`config.mk`:
```
export PLATFORM = ihp-sg13g2
export DESIGN_NAME = tdd_frame_sequencer
export DESIGN_NICKNAME = d
export VERILOG_FILES = /design/src/rtl/tdd_frame_sequencer.sv
export SDC_FILE = /design/constraint.sdc
export NUM_CORES = 1
export LEC_CHECK = 0
export ABC_CLOCK_PERIOD_IN_PS = 6500
export BUFFER_PORTS_ARGS = -buffer_cell sg13g2_buf_2
export CAP_MARGIN = 25
export CORE_ASPECT_RATIO = 0.5
export CORE_UTILIZATION = 53
export DETAILED_ROUTE_END_ITERATION = 8
export PLACE_DENSITY = 0.81
export SLEW_MARGIN = 20
export SYNTH_ARGS = -nofsm -noshare
export SYNTH_HDL_FRONTEND = slang
export SYNTH_SLANG_ARGS = --single-unit
```
`constraint.sdc`:
```
create_clock -name clk -period 6.5 [get_ports clk]
set_input_delay 0.325 -clock clk [delete_from_list [all_inputs] [get_ports clk]]
set_output_delay 0.325 -clock clk [all_outputs]
set_load 0.01 [all_outputs]
```
`src/rtl/tdd_frame_sequencer.sv`:
```
// TDD frame scheduler: runs a frame counter for a finite or infinite burst and
// drives per-channel on/off windows (VCO, RF, datapath enables) from counter offsets.
module tdd_frame_sequencer #(
    parameter int                     CHANNEL_COUNT     = 4,
    parameter int                     REGISTER_WIDTH    = 32,
    parameter int                     BURST_COUNT_WIDTH = 16,
    parameter logic [CHANNEL_COUNT-1:0] CHANNEL_POLARITY  = {CHANNEL_COUNT{1'b0}}
) (
    input  logic                                    clk,
    input  logic                                    resetn,
    input  logic                                    enable,
    input  logic                                    sync_external,
    input  logic                                    sync_in,
    input  logic [REGISTER_WIDTH-1:0]               frame_length,
    input  logic [BURST_COUNT_WIDTH-1:0]            burst_count,
    input  logic [REGISTER_WIDTH-1:0]               counter_init,
    input  logic [CHANNEL_COUNT*REGISTER_WIDTH-1:0] ch_on,
    input  logic [CHANNEL_COUNT*REGISTER_WIDTH-1:0] ch_off,
    output logic [REGISTER_WIDTH-1:0]               counter,
    output logic [CHANNEL_COUNT-1:0]                ch_out,
    output logic                                    frame_start,
    output logic                                    done,
    output logic [1:0]                              state,
    output logic                                    config_err
);

    typedef enum logic [1:0] {
        ST_IDLE    = 2'd0,
        ST_ARMED   = 2'd1,
        ST_RUNNING = 2'd2,
        ST_DONE    = 2'd3
    } state_t;

    state_t                       state_q,      state_d;
    logic [REGISTER_WIDTH-1:0]    counter_q,    counter_d;
    logic [BURST_COUNT_WIDTH-1:0] frame_cnt_q,  frame_cnt_d;
    logic [BURST_COUNT_WIDTH-1:0] burst_q,      burst_d;
    logic [REGISTER_WIDTH-1:0]    init_q,       init_d;
    logic [CHANNEL_COUNT-1:0]     active_q,     active_d;
    logic                         done_q,       done_d;
    logic                         config_err_q, config_err_d;

    logic [REGISTER_WIDTH-1:0]    frame_last;
    logic [BURST_COUNT_WIDTH-1:0] frame_inc;
    logic                         wrap;
    logic                         length_zero;

    // >= rather than == so a counter_init past the frame end still wraps on the first step.
    assign frame_last  = frame_length - REGISTER_WIDTH'(1);
    assign wrap        = (counter_q >= frame_last);
    assign frame_inc   = frame_cnt_q + BURST_COUNT_WIDTH'(1);
    assign length_zero = (frame_length == '0);

    always_comb begin
        state_d      = state_q;
        counter_d    = counter_q;
        frame_cnt_d  = frame_cnt_q;
        burst_d      = burst_q;
        init_d       = init_q;
        done_d       = 1'b0;
        config_err_d = enable && length_zero;

        case (state_q)
            ST_IDLE: begin
                counter_d = '0;
                if (enable && !length_zero) begin
                    burst_d     = burst_count;
                    init_d      = counter_init;
                    frame_cnt_d = '0;
                    if (sync_external) begin
                        state_d = ST_ARMED;
                    end else begin
                        state_d   = ST_RUNNING;
                        counter_d = counter_init;
                    end
                end
            end
            ST_ARMED: begin
                counter_d = '0;
                if (sync_in) begin
                    state_d   = ST_RUNNING;
                    counter_d = init_q;
                end
            end
            ST_RUNNING: begin
                // A resync realigns the frame and takes precedence over a wrap.
                if (sync_external && sync_in) begin
                    counter_d = init_q;
                end else if (wrap) begin
                    counter_d   = '0;
                    frame_cnt_d = frame_inc;
                    if ((burst_q != '0) && (frame_inc == burst_q)) begin
                        state_d = ST_DONE;
                        done_d  = 1'b1;
                    end
                end else begin
                    counter_d = counter_q + REGISTER_WIDTH'(1);
                end
            end
            ST_DONE: begin
                counter_d = '0;
            end
            default: begin
                state_d   = ST_IDLE;
                counter_d = '0;
            end
        endcase

        if (!enable) begin
            state_d   = ST_IDLE;
            counter_d = '0;
            done_d    = 1'b0;
        end
    end

    // Set/clear window per channel; clear wins when both offsets match the same count.
    always_comb begin
        active_d = active_q;
        for (int i = 0; i < CHANNEL_COUNT; i++) begin
            if (counter_q == ch_off[i*REGISTER_WIDTH +: REGISTER_WIDTH]) begin
                active_d[i] = 1'b0;
            end else if (counter_q == ch_on[i*REGISTER_WIDTH +: REGISTER_WIDTH]) begin
                active_d[i] = 1'b1;
            end
        end
        if ((state_q != ST_RUNNING) || (state_d != ST_RUNNING)) begin
            active_d = '0;
        end
    end

    always_ff @(posedge clk) begin
        if (!resetn) begin
            state_q      <= ST_IDLE;
            counter_q    <= '0;
            frame_cnt_q  <= '0;
            burst_q      <= '0;
            init_q       <= '0;
            active_q     <= '0;
            done_q       <= 1'b0;
            config_err_q <= 1'b0;
        end else begin
            state_q      <= state_d;
            counter_q    <= counter_d;
            frame_cnt_q  <= frame_cnt_d;
            burst_q      <= burst_d;
            init_q       <= init_d;
            active_q     <= active_d;
            done_q       <= done_d;
            config_err_q <= config_err_d;
        end
    end

    assign counter     = counter_q;
    assign ch_out      = active_q ^ CHANNEL_POLARITY;
    assign frame_start = (state_q == ST_RUNNING) && (counter_q == '0);
    assign done        = done_q;
    assign state       = state_q;
    assign config_err  = config_err_q;

endmodule

```
After elaboration in Yosys (flattened, before gate mapping)
Cells that the tools add are included.
Widths: inputs -> output; s select.
{"block": "classes", "eq_ne": 17, "bitwise": 4, "n_reduce_logical": 20, "add_sub_neg": 3, "magnitude_cmp": 1, "muxes": 19}
{"cell": "$eq 32x32->1", "count": 8}
{"cell": "$mux 32", "count": 5}
{"cell": "$pmux 32 s4", "count": 1}
{"cell": "$logic_not 32->1", "count": 2}
{"cell": "$mux 16", "count": 3}
{"cell": "$add 32x1->32 const B", "count": 1}
{"cell": "$ge 32x32->1", "count": 1}
{"cell": "$pmux 16 s2", "count": 1}
{"cell": "$sub 32x1->32 const B", "count": 1}
{"cell": "$add 16x1->16 const B", "count": 1}
{"cell": "$eq 16x16->1", "count": 1}
{"cell": "$reduce_bool 16->1", "count": 1}
{"cell": "$mux 2", "count": 7}
{"cell": "$reduce_or 3->1", "count": 4}
{"cell": "$ne 2x2->1 const B", "count": 5}
{"cell": "$pmux 2 s3", "count": 1}
{"cell": "$logic_and 1x1->1", "count": 5}
{"cell": "$reduce_or 5->1", "count": 1}
{"cell": "$eq 2x2->1 const B", "count": 2}
{"cell": "$not 1->1", "count": 4}
{"cell": "$reduce_and 2->1", "count": 2}
{"cell": "$reduce_and 4->1", "count": 1}
{"cell": "$eq 2x1->1 const B", "count": 1}
{"cell": "$logic_not 2->1", "count": 1}
{"cell": "other kinds (4)", "count": 4}
{"block": "word_totals", "reg_bits": 104, "out_inout_bits": 41}

Longest topological paths before layout
Gate-level depths: netlist of run 1.
{"block": "logic_depth", "word_depth": 11, "mapped_depth": 19, "depth_no_buf": 11}

Worst setup path after synthesis of run 1
Ideal clock, no wire load.
{"block": "synth_path", "path_kind": "input port to flip-flop", "start": "in frame_length[12]", "end": "reg counter_q[0] (netlist: counter[0])", "arrival_ns": 2.272, "path_stages": 18, "slack_ns": 4.099, "n_path_buf": 8, "path_cell_list": "buf_2 > or4_1 > buf_4 > or4_1 > buf_1 > or4_1 > buf_4 > nor4_2 > o21ai_1 > o21ai_1 > nand3_1 > buf_4 > a21o_1 > buf_2 > o21ai_1 > buf_4 > buf_8 > o21ai_1"}
{"block": "synth_via", "elab_chain_len": 5}
{"element": "start, declared", "line": "14", "rtl": "input logic [REGISTER_WIDTH-1:0] frame_length,"}
{"element": "$sub 32x1->32 or $logic_not 32->1 (tied branches)", "line": "49, 52"}
{"element": "$ge 32x32->1 or $logic_not 1->1 (tied branches)", "line": "50, 66"}
{"element": "$mux 32 or $logic_and 1x1->1 (tied branches)", "line": "89, 66"}
{"element": "$mux 32 (on tied branches)", "line": "87, 66"}
{"element": "$pmux 32 s4 *", "line": "63", "rtl": "case (state_q)"}
{"element": "end signal, assigned", "line": "143", "rtl": "counter_q <= counter_d;"}
{"element": "end, declared", "line": "35", "rtl": "logic [REGISTER_WIDTH-1:0] counter_q, counter_d;"}
Mark *: on every way between the ends. The rest lies on a longest branch, timed or not.
A chain may end at the register's enable or synchronous reset.

Worst setup path after layout of run 1
{"block": "layout_path", "start": "in frame_length[1]", "end": "reg counter_q[21] (netlist: counter[21])"}
The elaborated chain is that of the path after synthesis.

==> key figures, run 1 <==
Critical path
  • Critical Path AT: 3.45 ns
  • Crit path launch type: input pin
  • FF-to-FF End: counter[27]
  • Critical path required time: 6.66 ns
  • R2r worst-path depth: 13
  • Critical path class: in2reg
  • Crit Path Max Fanout: 8
  • RR Startpoint: counter[2]
  • CP endpoint kind: register
  • Flop2flop setup slack: 3.42 ns

Pwr
  • Leakage power: 883 nW
  • PwrDens: 73.7 nW/um^2
  • Power Total: 1.76 mW
  • Worst vdd ir: 2330 uV

Timing
  • Final min period: 3.28 ns
  • Fmax: 305 MHz
  • Hold Slack: 0.267 ns
  • Tightest Pin Transition: 0.620 ns
  • Pins Over Slew Limit: 0
  • RSZ-0062 raised after global routing: no
  • Endpoints failing hold: 0
  • Final setup viols: 0
  • Max-slew headroom: 75.3%
  • Max-fanout violation count: 1
  • Final WS setup: 3.22 ns
  • Setup_tns: 0 ns
  • Final Cycle Share: 50.5%
  • Clk_skew: 0.00714 ns

Hold path
  • Worst Hold Launch: burst_count[5]
  • Hold Path Class: in2reg
  • Hold endpoint: burst_q[5]
  • Hold depth: 4

Route
  • DR pass1 iterations: 5
  • Via density per instance: 6.21
  • Drt initial violations: 925
  • Vias post-DR: 11700
  • Total wire length: 58.7 mm
  • Metal4 WL post-DR: 3.65 mm
  • Residual DRC: 0
  • Routed len/inst: 31.3 um
  • Antenna-violating nets left: 0
  • Wire length on Metal2: 30.3 mm
  • Max Used Layer: Metal5
  • Metal3 routed WL: 24.6 mm

Global route
  • First-pass GRT wire length: 83.2 mm
  • Initial antenna violation count: 0
  • Total global routing overflow: 0
  • Pin count of the biggest net entering global routing: 17
  • Total track usage: 13.7%
  • Vias in the first global route: 11200

Synth
  • Leading area contributor after synthesis: dfrbpq_1
  • Synth warnings: 1
  • Post-synth top cells: xnor2_1, xor2_1, buf_1
  • Syn avg cell area: 13.6 um^2
  • Primary FF master, synth: dfrbpq_1
  • Seq/Total Area, Yosys: 25.7%
  • Synth area leaders: dfrbpq_1, xnor2_1, xor2_1
  • Gate Count Post-Synth: 1452
  • Post-synth cell types: 34
  • Post-Syn Area: 19800 um^2
  • Most numerous cell in the Yosys netlist: xnor2_1
  • Number of synthesized register bits: 104
  • Synth top area share: 25.7%

Place
  • Placer Congestion: 0.569
  • Post-Place Setup Slack: 2.98 ns
  • HPWL Detailed: 49.4 mm
  • Inst Count DP: 1852
  • Placed Instance Area: 23100 um^2
  • Buffers on Ports: 381

Clock network
  • CTS buffer count: 17
  • Resized Gates After CTS: 0
  • Worst-Skew Late Latency: 0.30 ns
  • CTS root buf: buf_8
  • CTS tree: built
  • Clock Tree Buf Depth: 2
  • Clock transition at path regs: 0.03 ns
  • # H-tree levels: 4
  • Clock sinks: 104
  • Hold_buf cts: 0
  • Post-CTS setup buffers: 0

Layout
  • Area delta synth->final: 20.9%
  • Fill cells: 1924
  • # diodes: 0
  • Finished Layout Cells: 1877
  • Reg area: 5090 um^2
  • Final instance area: 23900 um^2
  • Multi-input logic area: 12800 um^2
  • NumNets Final: 2212
  • Proportion of layout cells with a drive suffix above 1: 21.9%
  • Post-Route Utilization: 66.3%

Outcome
  • Status: complete, but fails checks
  • Failing checks: fanout limit

Floorplanning
  • Tapcell count: 0
  • CORE AREA: 36100 um^2
  • Overall die height: 172 um
  • Starting Density: 54.9%
  • Die W: 308 um
  • Die ar.: 52900 um^2
  • Top-level I/O count: 382
  • Num rows: 35

Job
  • Max-Cap Viols: 0
-- critical path, stage by stage --
cell and delay, ns:
buf_2 0.10, nor4_2 0.29, nand4_1 0.60, or4_1 0.45
nor4_2 0.20, o21ai_1 0.12, o21ai_1 0.10, nand3_1 0.14
a21o_1 0.22, o21ai_1 0.32, buf_1 0.25, buf_1 0.22
o21ai_1 0.12
-- worst max-delay path by stage --
stage                           startpoint  cells after the start  slack [ns]          end
after floorplan           frame_length[12]                     18        4.10   counter[0]
after global placement     frame_length[1]                     12        3.10    init_q[7]
after detailed placement   frame_length[1]                     12        2.98    init_q[8]
after CTS                  frame_length[1]                     13        3.29  counter[21]
after global routing       frame_length[1]                     14        2.99  counter[21]
final                      frame_length[1]                     13        3.22  counter[21]
-- routing by layer --
layer,track usage [%],vias to the layer above
Metal1,-,5751
Metal2,34.6,5352
Metal3,21.2,536
Metal4,0.636,16
Metal5,0.0587,-
-- cell families (layout without fill, tap and decap cells) --
logic type	count (synthesis)	after routing	synth area share [%]
mux	56	56	5.14
flops	104	104	25.7
buf+inv	232	554	9.45
other cells	1	104	0.0367
xor+xnor	309	309	22.7
simple gates	525	525	25.6
compound gates	225	225	11.3
-- final cells by class --
| class | count | share of cell area, % |
|---|---|---|
| clock inverter | 8 | 0.182 |
| multi-input combinational | 1115 | 53.6 |
| inverter | 39 | 0.888 |
| sequential | 104 | 21.3 |
| timing repair buffer | 490 | 17.8 |
| tie | 104 | 3.16 |
| clock buffer | 17 | 3.13 |
-- layout by cell type (no fill, tap or decap), types with 6 or more instances in the layout --
master and count:
nor3_1 26, inv_1 47, xnor2_1 161, a21o_1 10, or2_1 42, and4_1 6, dfrbpq_1 104, or3_1 7
xor2_1 148, buf_16 16, and2_1 73, tiehi 104, and3_1 8, a221oi_1 13, nand4_1 73, nand3b_1 8
buf_1 109, a21oi_1 50, nand2b_1 26, nand3_1 41, buf_2 381, or4_1 7, a22oi_1 51, nor4_1 67
o21ai_1 101, mux2_1 56, nand2_1 52, nor2_1 51, nor2b_1 25
-- flip-flops by register name, summed over array words and instances, names as in the netlist --
| register | cells |
|---|---|
| state | 2 |
| counter | 32 |
| done | 1 |
| frame_cnt_q | 16 |
| init_q | 32 |
| burst_q | 16 |
| ch_out | 4 |
| config_err | 1 |
-- power breakdown --
part | internal [mW] | total [mW] | switching, mW
clock | 0.372 | 0.569 | 0.197
sequential | 0.895 | 0.909 | 0.0144
combinational | 0.148 | 0.285 | 0.137
No activity file was read; power rests on OpenSTA's default activity.
==> run 2: changes to the inputs <==
ABC_AREA = 1   (was not set)
ABC_CLOCK_PERIOD_IN_PS = 3050   (was 6500)
PLACE_DENSITY = 0.83   (was 0.81)
clock period = 3.05 ns   (was 6.5 ns; I/O delays follow)
==> run 2 against run 1 <==
The flow still finishes with violations (fanout limit). Highest routed layer unchanged. Sequential power grew 120%. Hold slack worse by 0.21 ns. Synthesized cell count shrank 4.6%. Synthesized area fell by 12%.
==> key figures, run 2 <==
Outcome
  • Status: complete, but fails checks
  • Failing checks: fanout limit

Global route
  • Total track usage: 15.1%
  • First-pass GRT wire length: 80.7 mm
  • Vias in the first global route: 10600
  • Initial antenna violation count: 0
  • Total global routing overflow: 0
  • Pin count of the biggest net entering global routing: 17

Timing
  • Final Cycle Share: 94.7%
  • Fmax: 346 MHz
  • Max-fanout violation count: 1
  • Hold Slack: 0.0615 ns
  • Clk_skew: 0.00848 ns
  • Tightest Pin Transition: 0.417 ns
  • Final setup viols: 0
  • Endpoints failing hold: 0
  • Final WS setup: 0.161 ns
  • Pins Over Slew Limit: 0
  • Max-slew headroom: 83.4%
  • Final min period: 2.89 ns

Clock network
  • # H-tree levels: 4
  • CTS tree: built
  • Hold_buf cts: 0
  • CTS root buf: buf_8
  • Clock Tree Buf Depth: 2
  • Clock transition at path regs: 0.03 ns
  • Worst-Skew Late Latency: 0.30 ns
  • CTS buffer count: 17
  • Clock sinks: 104

Layout
  • NumNets Final: 2283
  • # diodes: 0
  • Commonest non-fill, non-tap cell in the layout: buf_2
  • Reg area: 5100 um^2
  • Post-Route Utilization: 71.6%
  • Commonest non-fill, non-tap cells in the layout: buf_2, inv_1, nand2_1
  • Final instance area: 22900 um^2
  • Area delta synth->final: 30.7%
  • Multi-input logic area: 10800 um^2
  • Fill cells: 1622
  • Proportion of layout cells with a drive suffix above 1: 24.0%

Route
  • Total wire length: 57.5 mm
  • DR pass1 iterations: 5
  • Vias post-DR: 11500
  • Via density per instance: 5.93
  • Residual DRC: 0
  • Routed len/inst: 29.5 um
  • Antenna-violating nets left: 0
  • Drt initial violations: 850

Floorplanning
  • Starting Density: 54.7%
  • Overall die height: 164 um
  • Tapcell count: 0
  • Num rows: 33
  • CORE AREA: 32000 um^2
  • Die W: 292 um
  • Top-level I/O count: 382
  • Die ar.: 47700 um^2

Synth
  • Syn avg cell area: 12.6 um^2
  • Gate Count Post-Synth: 1385
  • Post-synth cell types: 30
  • Synth top area share: 29.1%
  • Synth warnings: 1
  • Post-Syn Area: 17500 um^2
  • Most numerous cell in the Yosys netlist: inv_1
  • Synth area leaders: dfrbpq_1, xnor2_1, xor2_1
  • Leading area contributor after synthesis: dfrbpq_1
  • Number of synthesized register bits: 104
  • Primary FF master, synth: dfrbpq_1
  • Post-synth top cells: inv_1, nand2_1, xnor2_1
  • Seq/Total Area, Yosys: 29.1%

Place
  • Placed Instance Area: 21800 um^2
  • Post-Place Setup Slack: -0.0504 ns
  • Placer Congestion: 0.538
  • HPWL Detailed: 48.0 mm
  • Buffers on Ports: 381

Critical path
  • WP buf/inv: 2
  • Crit path max-delay family: simple AND/OR/NAND/NOR gates
  • Critical path required time: 3.23 ns
  • Critical Path AT: 3.07 ns
  • RR Startpoint: counter[1]
  • Critical path class: reg2reg
  • CP endpoint kind: register
  • Crit path launch type: register
  • CP Launch Point: counter[1]
  • Critical path's slowest cell: dfrbpq_1
  • Crit Path Max Fanout: 5
  • CP max stage delay: 0.19 ns

Job
  • Max-Cap Viols: 0

Pwr
  • Leakage power: 699 nW
  • Worst vdd ir: 8640 uV
  • Power Total: 3.84 mW
  • PwrDens: 168 nW/um^2

Hold path
  • Worst Hold Launch: burst_count[1]
  • Hold Path Class: in2reg
[run 2: tightest hold or removal path, cell delays in order]
cell and delay [ns]:
buf_2 0.06, o21ai_1 0.09, a21oi_1 0.03
[run 2: repair_timing]
item,CTS,global route
gates resized for setup,0,20
pin swaps,1,15
setup buffers,2,19
endpoints found under the setup margin,6,66
[run 2: cell families (layout without fill, tap and decap cells)]
group | Yosys count | in the layout | synth area share, %
and+or+nand+nor | 521 | 521 | 26.2
xor gates and xnor gates | 261 | 261 | 21.6
buffers and inverters | 254 | 714 | 9.38
AOI/OAI and AO/OA | 244 | 244 | 13.6
DFF | 104 | 104 | 29.1
other | 1 | 104 | 0.0415
[run 2: final cells by class]
| class | count | area share (%) |
|---|---|---|
| Clock inverter | 8 | 0.190 |
| Inverter | 175 | 4.18 |
| Multi-Input combinational cell | 1026 | 47.3 |
| Sequential cell | 104 | 22.3 |
| Clock buffer | 17 | 3.27 |
| Timing Repair Buffer | 514 | 19.5 |
| Tie cell | 104 | 3.30 |
[run 2: stage by stage]
stage / TNS [ns] / instances
floorplan: 0 / 1488
global placement: 0 / 1902
detailed placement: -0.482 / 1902
CTS: 0 / 1929
global route: -0.459 / 1948
finish: 0 / 1948
[run 2: layer usage]
layer / wire length, um / track usage [%] / vias to the layer above
Metal2: 28300 / 38.6 / 5179
Metal3: 24000 / 22.7 / 683
Metal5: 169 / 0 / -
Metal1: - / - / 5669
Metal4: 4970 / 0.915 / 17
[run 2: path summary, 6_finish.rpt]
kind | to | slack (ns) | depth (start not counted)
hold reg to reg | init_q[7] | 0.29 | 2
hold / removal | burst_q[1] | 0.06 | 3
setup / recovery | counter[30] | 0.16 | 26
setup reg to reg | counter[30] | 0.16 | 26
[run 2: report_power, final]
group,internal [mW],total (mW),switching [mW]
registers,1.94,1.97,0.0321
clock network,0.793,1.21,0.417
logic,0.304,0.654,0.350
==> run 3: changes to the inputs <==
CORE_UTILIZATION = 49   (was 53)
PLACE_DENSITY = 0.77   (was 0.83)
SKIP_CTS_REPAIR_TIMING = 1   (was not set)
==> run 3 against run 2 <==
The flow still finishes with violations (fanout limit). First-iteration DRC count is 2.4% lower. Sequential share of layout area about the same. Setup slack better by 0.053 ns. Largest power group unchanged.
==> key figures, run 3 (synthesis gave the netlist of run 2 again) <==
Timing
  • Max-slew headroom: 82.9%
  • Final WS setup: 0.214 ns
  • Pins Over Slew Limit: 0
  • Max-fanout violation count: 1
  • Endpoints failing hold: 0
  • Clk_skew: 0.0104 ns
  • Final Cycle Share: 93.0%
  • Final min period: 2.84 ns
  • Tightest Pin Transition: 0.430 ns
  • Final setup viols: 0
  • Fmax: 353 MHz
  • RSZ-0062 raised after global routing: yes

Route
  • Wire length on Metal2: 28.7 mm
  • Residual DRC: 0
  • Vias post-DR: 11300
  • DR pass1 iterations: 4
  • Via density per instance: 5.81
  • Total wire length: 56.7 mm
  • Antenna-violating nets left: 0
  • Drt initial violations: 830
  • Metal3 routed WL: 24.2 mm
  • Routed len/inst: 29.2 um
  • Metal4 WL post-DR: 3.79 mm

Pwr
  • PwrDens: 168 nW/um^2
  • Comb pwr share: 16.9%
  • Clock network fraction of total power: 31.8%
  • Sw Ratio: 20.9%
  • Internal power: 3.04 mW
  • Switching Power: 0.802 mW
  • Seq pwr share: 51.3%
  • Power Total: 3.84 mW
  • Leakage power: 826 nW
  • Worst vdd ir: 9370 uV

Layout
  • Commonest non-fill, non-tap cells in the layout: buf_2, inv_1, nand2_1
  • Fill cells: 1877
  • Commonest non-fill, non-tap cell in the layout: buf_2
  • Area delta synth->final: 30.5%
  • NumNets Final: 2278
  • Proportion of layout cells with a drive suffix above 1: 23.7%
  • # diodes: 0
  • Final instance area: 22800 um^2

Job
  • Max-Cap Viols: 0

Global route
  • Initial antenna violation count: 0
  • Vias in the first global route: 10800
  • Total track usage: 13.9%
  • First-pass GRT wire length: 80.6 mm
  • Pin count of the biggest net entering global routing: 17
  • Total global routing overflow: 0

Clock network
  • Clock Tree Buf Depth: 2
  • CTS root buf: buf_8
  • Clock sinks: 104
  • Worst-Skew Late Latency: 0.30 ns
  • # H-tree levels: 4
  • CTS buffer count: 17
  • Clock transition at path regs: 0.03 ns
  • CTS tree: built

Critical path
  • Crit Path Max Fanout: 5
  • Critical path required time: 3.22 ns
  • Critical path class: reg2reg
  • Critical Path AT: 3.00 ns
  • CP endpoint kind: register
  • Crit path launch type: register

Place
  • Placed Instance Area: 21900 um^2
  • Post-Place Setup Slack: -0.0647 ns
  • HPWL Detailed: 47.6 mm
  • Buffers on Ports: 381
  • Placer Congestion: 0.528

Outcome
  • Status: complete, but fails checks
  • Failing checks: fanout limit

Floorplanning
  • Tapcell count: 0
  • Die W: 302 um
  • Overall die height: 169 um
  • Top-level I/O count: 382
  • CORE AREA: 34300 um^2
  • Num rows: 34
  • Starting Density: 51.0%
  • Die ar.: 51000 um^2

Hold path
  • Hold Path Class: in2reg
## run 3: worst paths after layout
kind / startpoint / to / slack (ns) / cells after the start
worst max register to register: counter[0] / counter[31] / 0.21 / 24
worst max-delay path: counter[0] / counter[31] / 0.21 / 24
worst min-delay path: burst_count[10] / burst_q[10] / 0.06 / 3
worst min register to register: init_q[27] / init_q[27] / 0.29 / 2
## run 3: critical path, cell delays in order, from the launching register on
cell and delay [ns]:
dfrbpq_1 0.19, nand2_2 0.06, nor2b_2 0.08, nand2_2 0.07, nor2_2 0.09, nand3_1 0.13, nor2_2 0.10, nand2_2 0.08
nor2_2 0.08, nand2_2 0.08, nor2_2 0.08, nand2_2 0.08, nor2_2 0.08, nand2_2 0.07, nor2_2 0.07, nand2_2 0.06
nor3_2 0.15, nand4_1 0.22, nor3_2 0.16, nand4_1 0.18, nor3_2 0.22, nand4_1 0.14, nand2_1 0.08, nand3_1 0.08
a21oi_1 0.08
## run 3: cell type report
class	count	area, um^2	share of cell area [%]
Tie cell	104	755	3.30
Sequential cell	104	5090	22.3
Timing Repair Buffer	509	4430	19.4
Clock inverter	8	43.5	0.191
Multi-Input combinational cell	1026	10800	47.4
Inverter	175	956	4.19
Clock buffer	17	749	3.28
## run 3: power by group through the flow
| stage | Combinational [mW] | Sequential (mW) | Clock (mW) |
|---|---|---|---|
| 2_1_floorplan | 0.362 | 1.98 | 0 |
| 3_3_place_gp | 0.622 | 1.98 | 0 |
| 3_5_place_dp | 0.630 | 1.99 | 0 |
| 4_1_cts | 0.634 | 1.97 | 1.23 |
| 5_1_grt | 0.709 | 1.98 | 1.28 |
| 6_report | 0.648 | 1.97 | 1.22 |
## run 3: through the flow
step / utilization (%) / std cells / setup TNS, ns / hold WS [ns]
floorplan: - / 1488 / 0 / 0.267
global placement: 63.7 / 1900 / 0 / 0.277
CTS: 66.0 / 1925 / -0.104 / 0.0364
global route: 66.6 / 1943 / -0.0732 / 0.0358
finish: 66.6 / 1943 / 0 / 0.0569
detailed placement: 63.7 / 1900 / -0.487 / 0.280
## run 3: layer usage
| metal | part of all wire [%] | global-route usage, % |
|---|---|---|
| Metal5 | 0.048 | 0 |
| Metal4 | 6.7 | 0.471 |
| Metal3 | 43 | 21.7 |
| Metal2 | 51 | 35.0 |
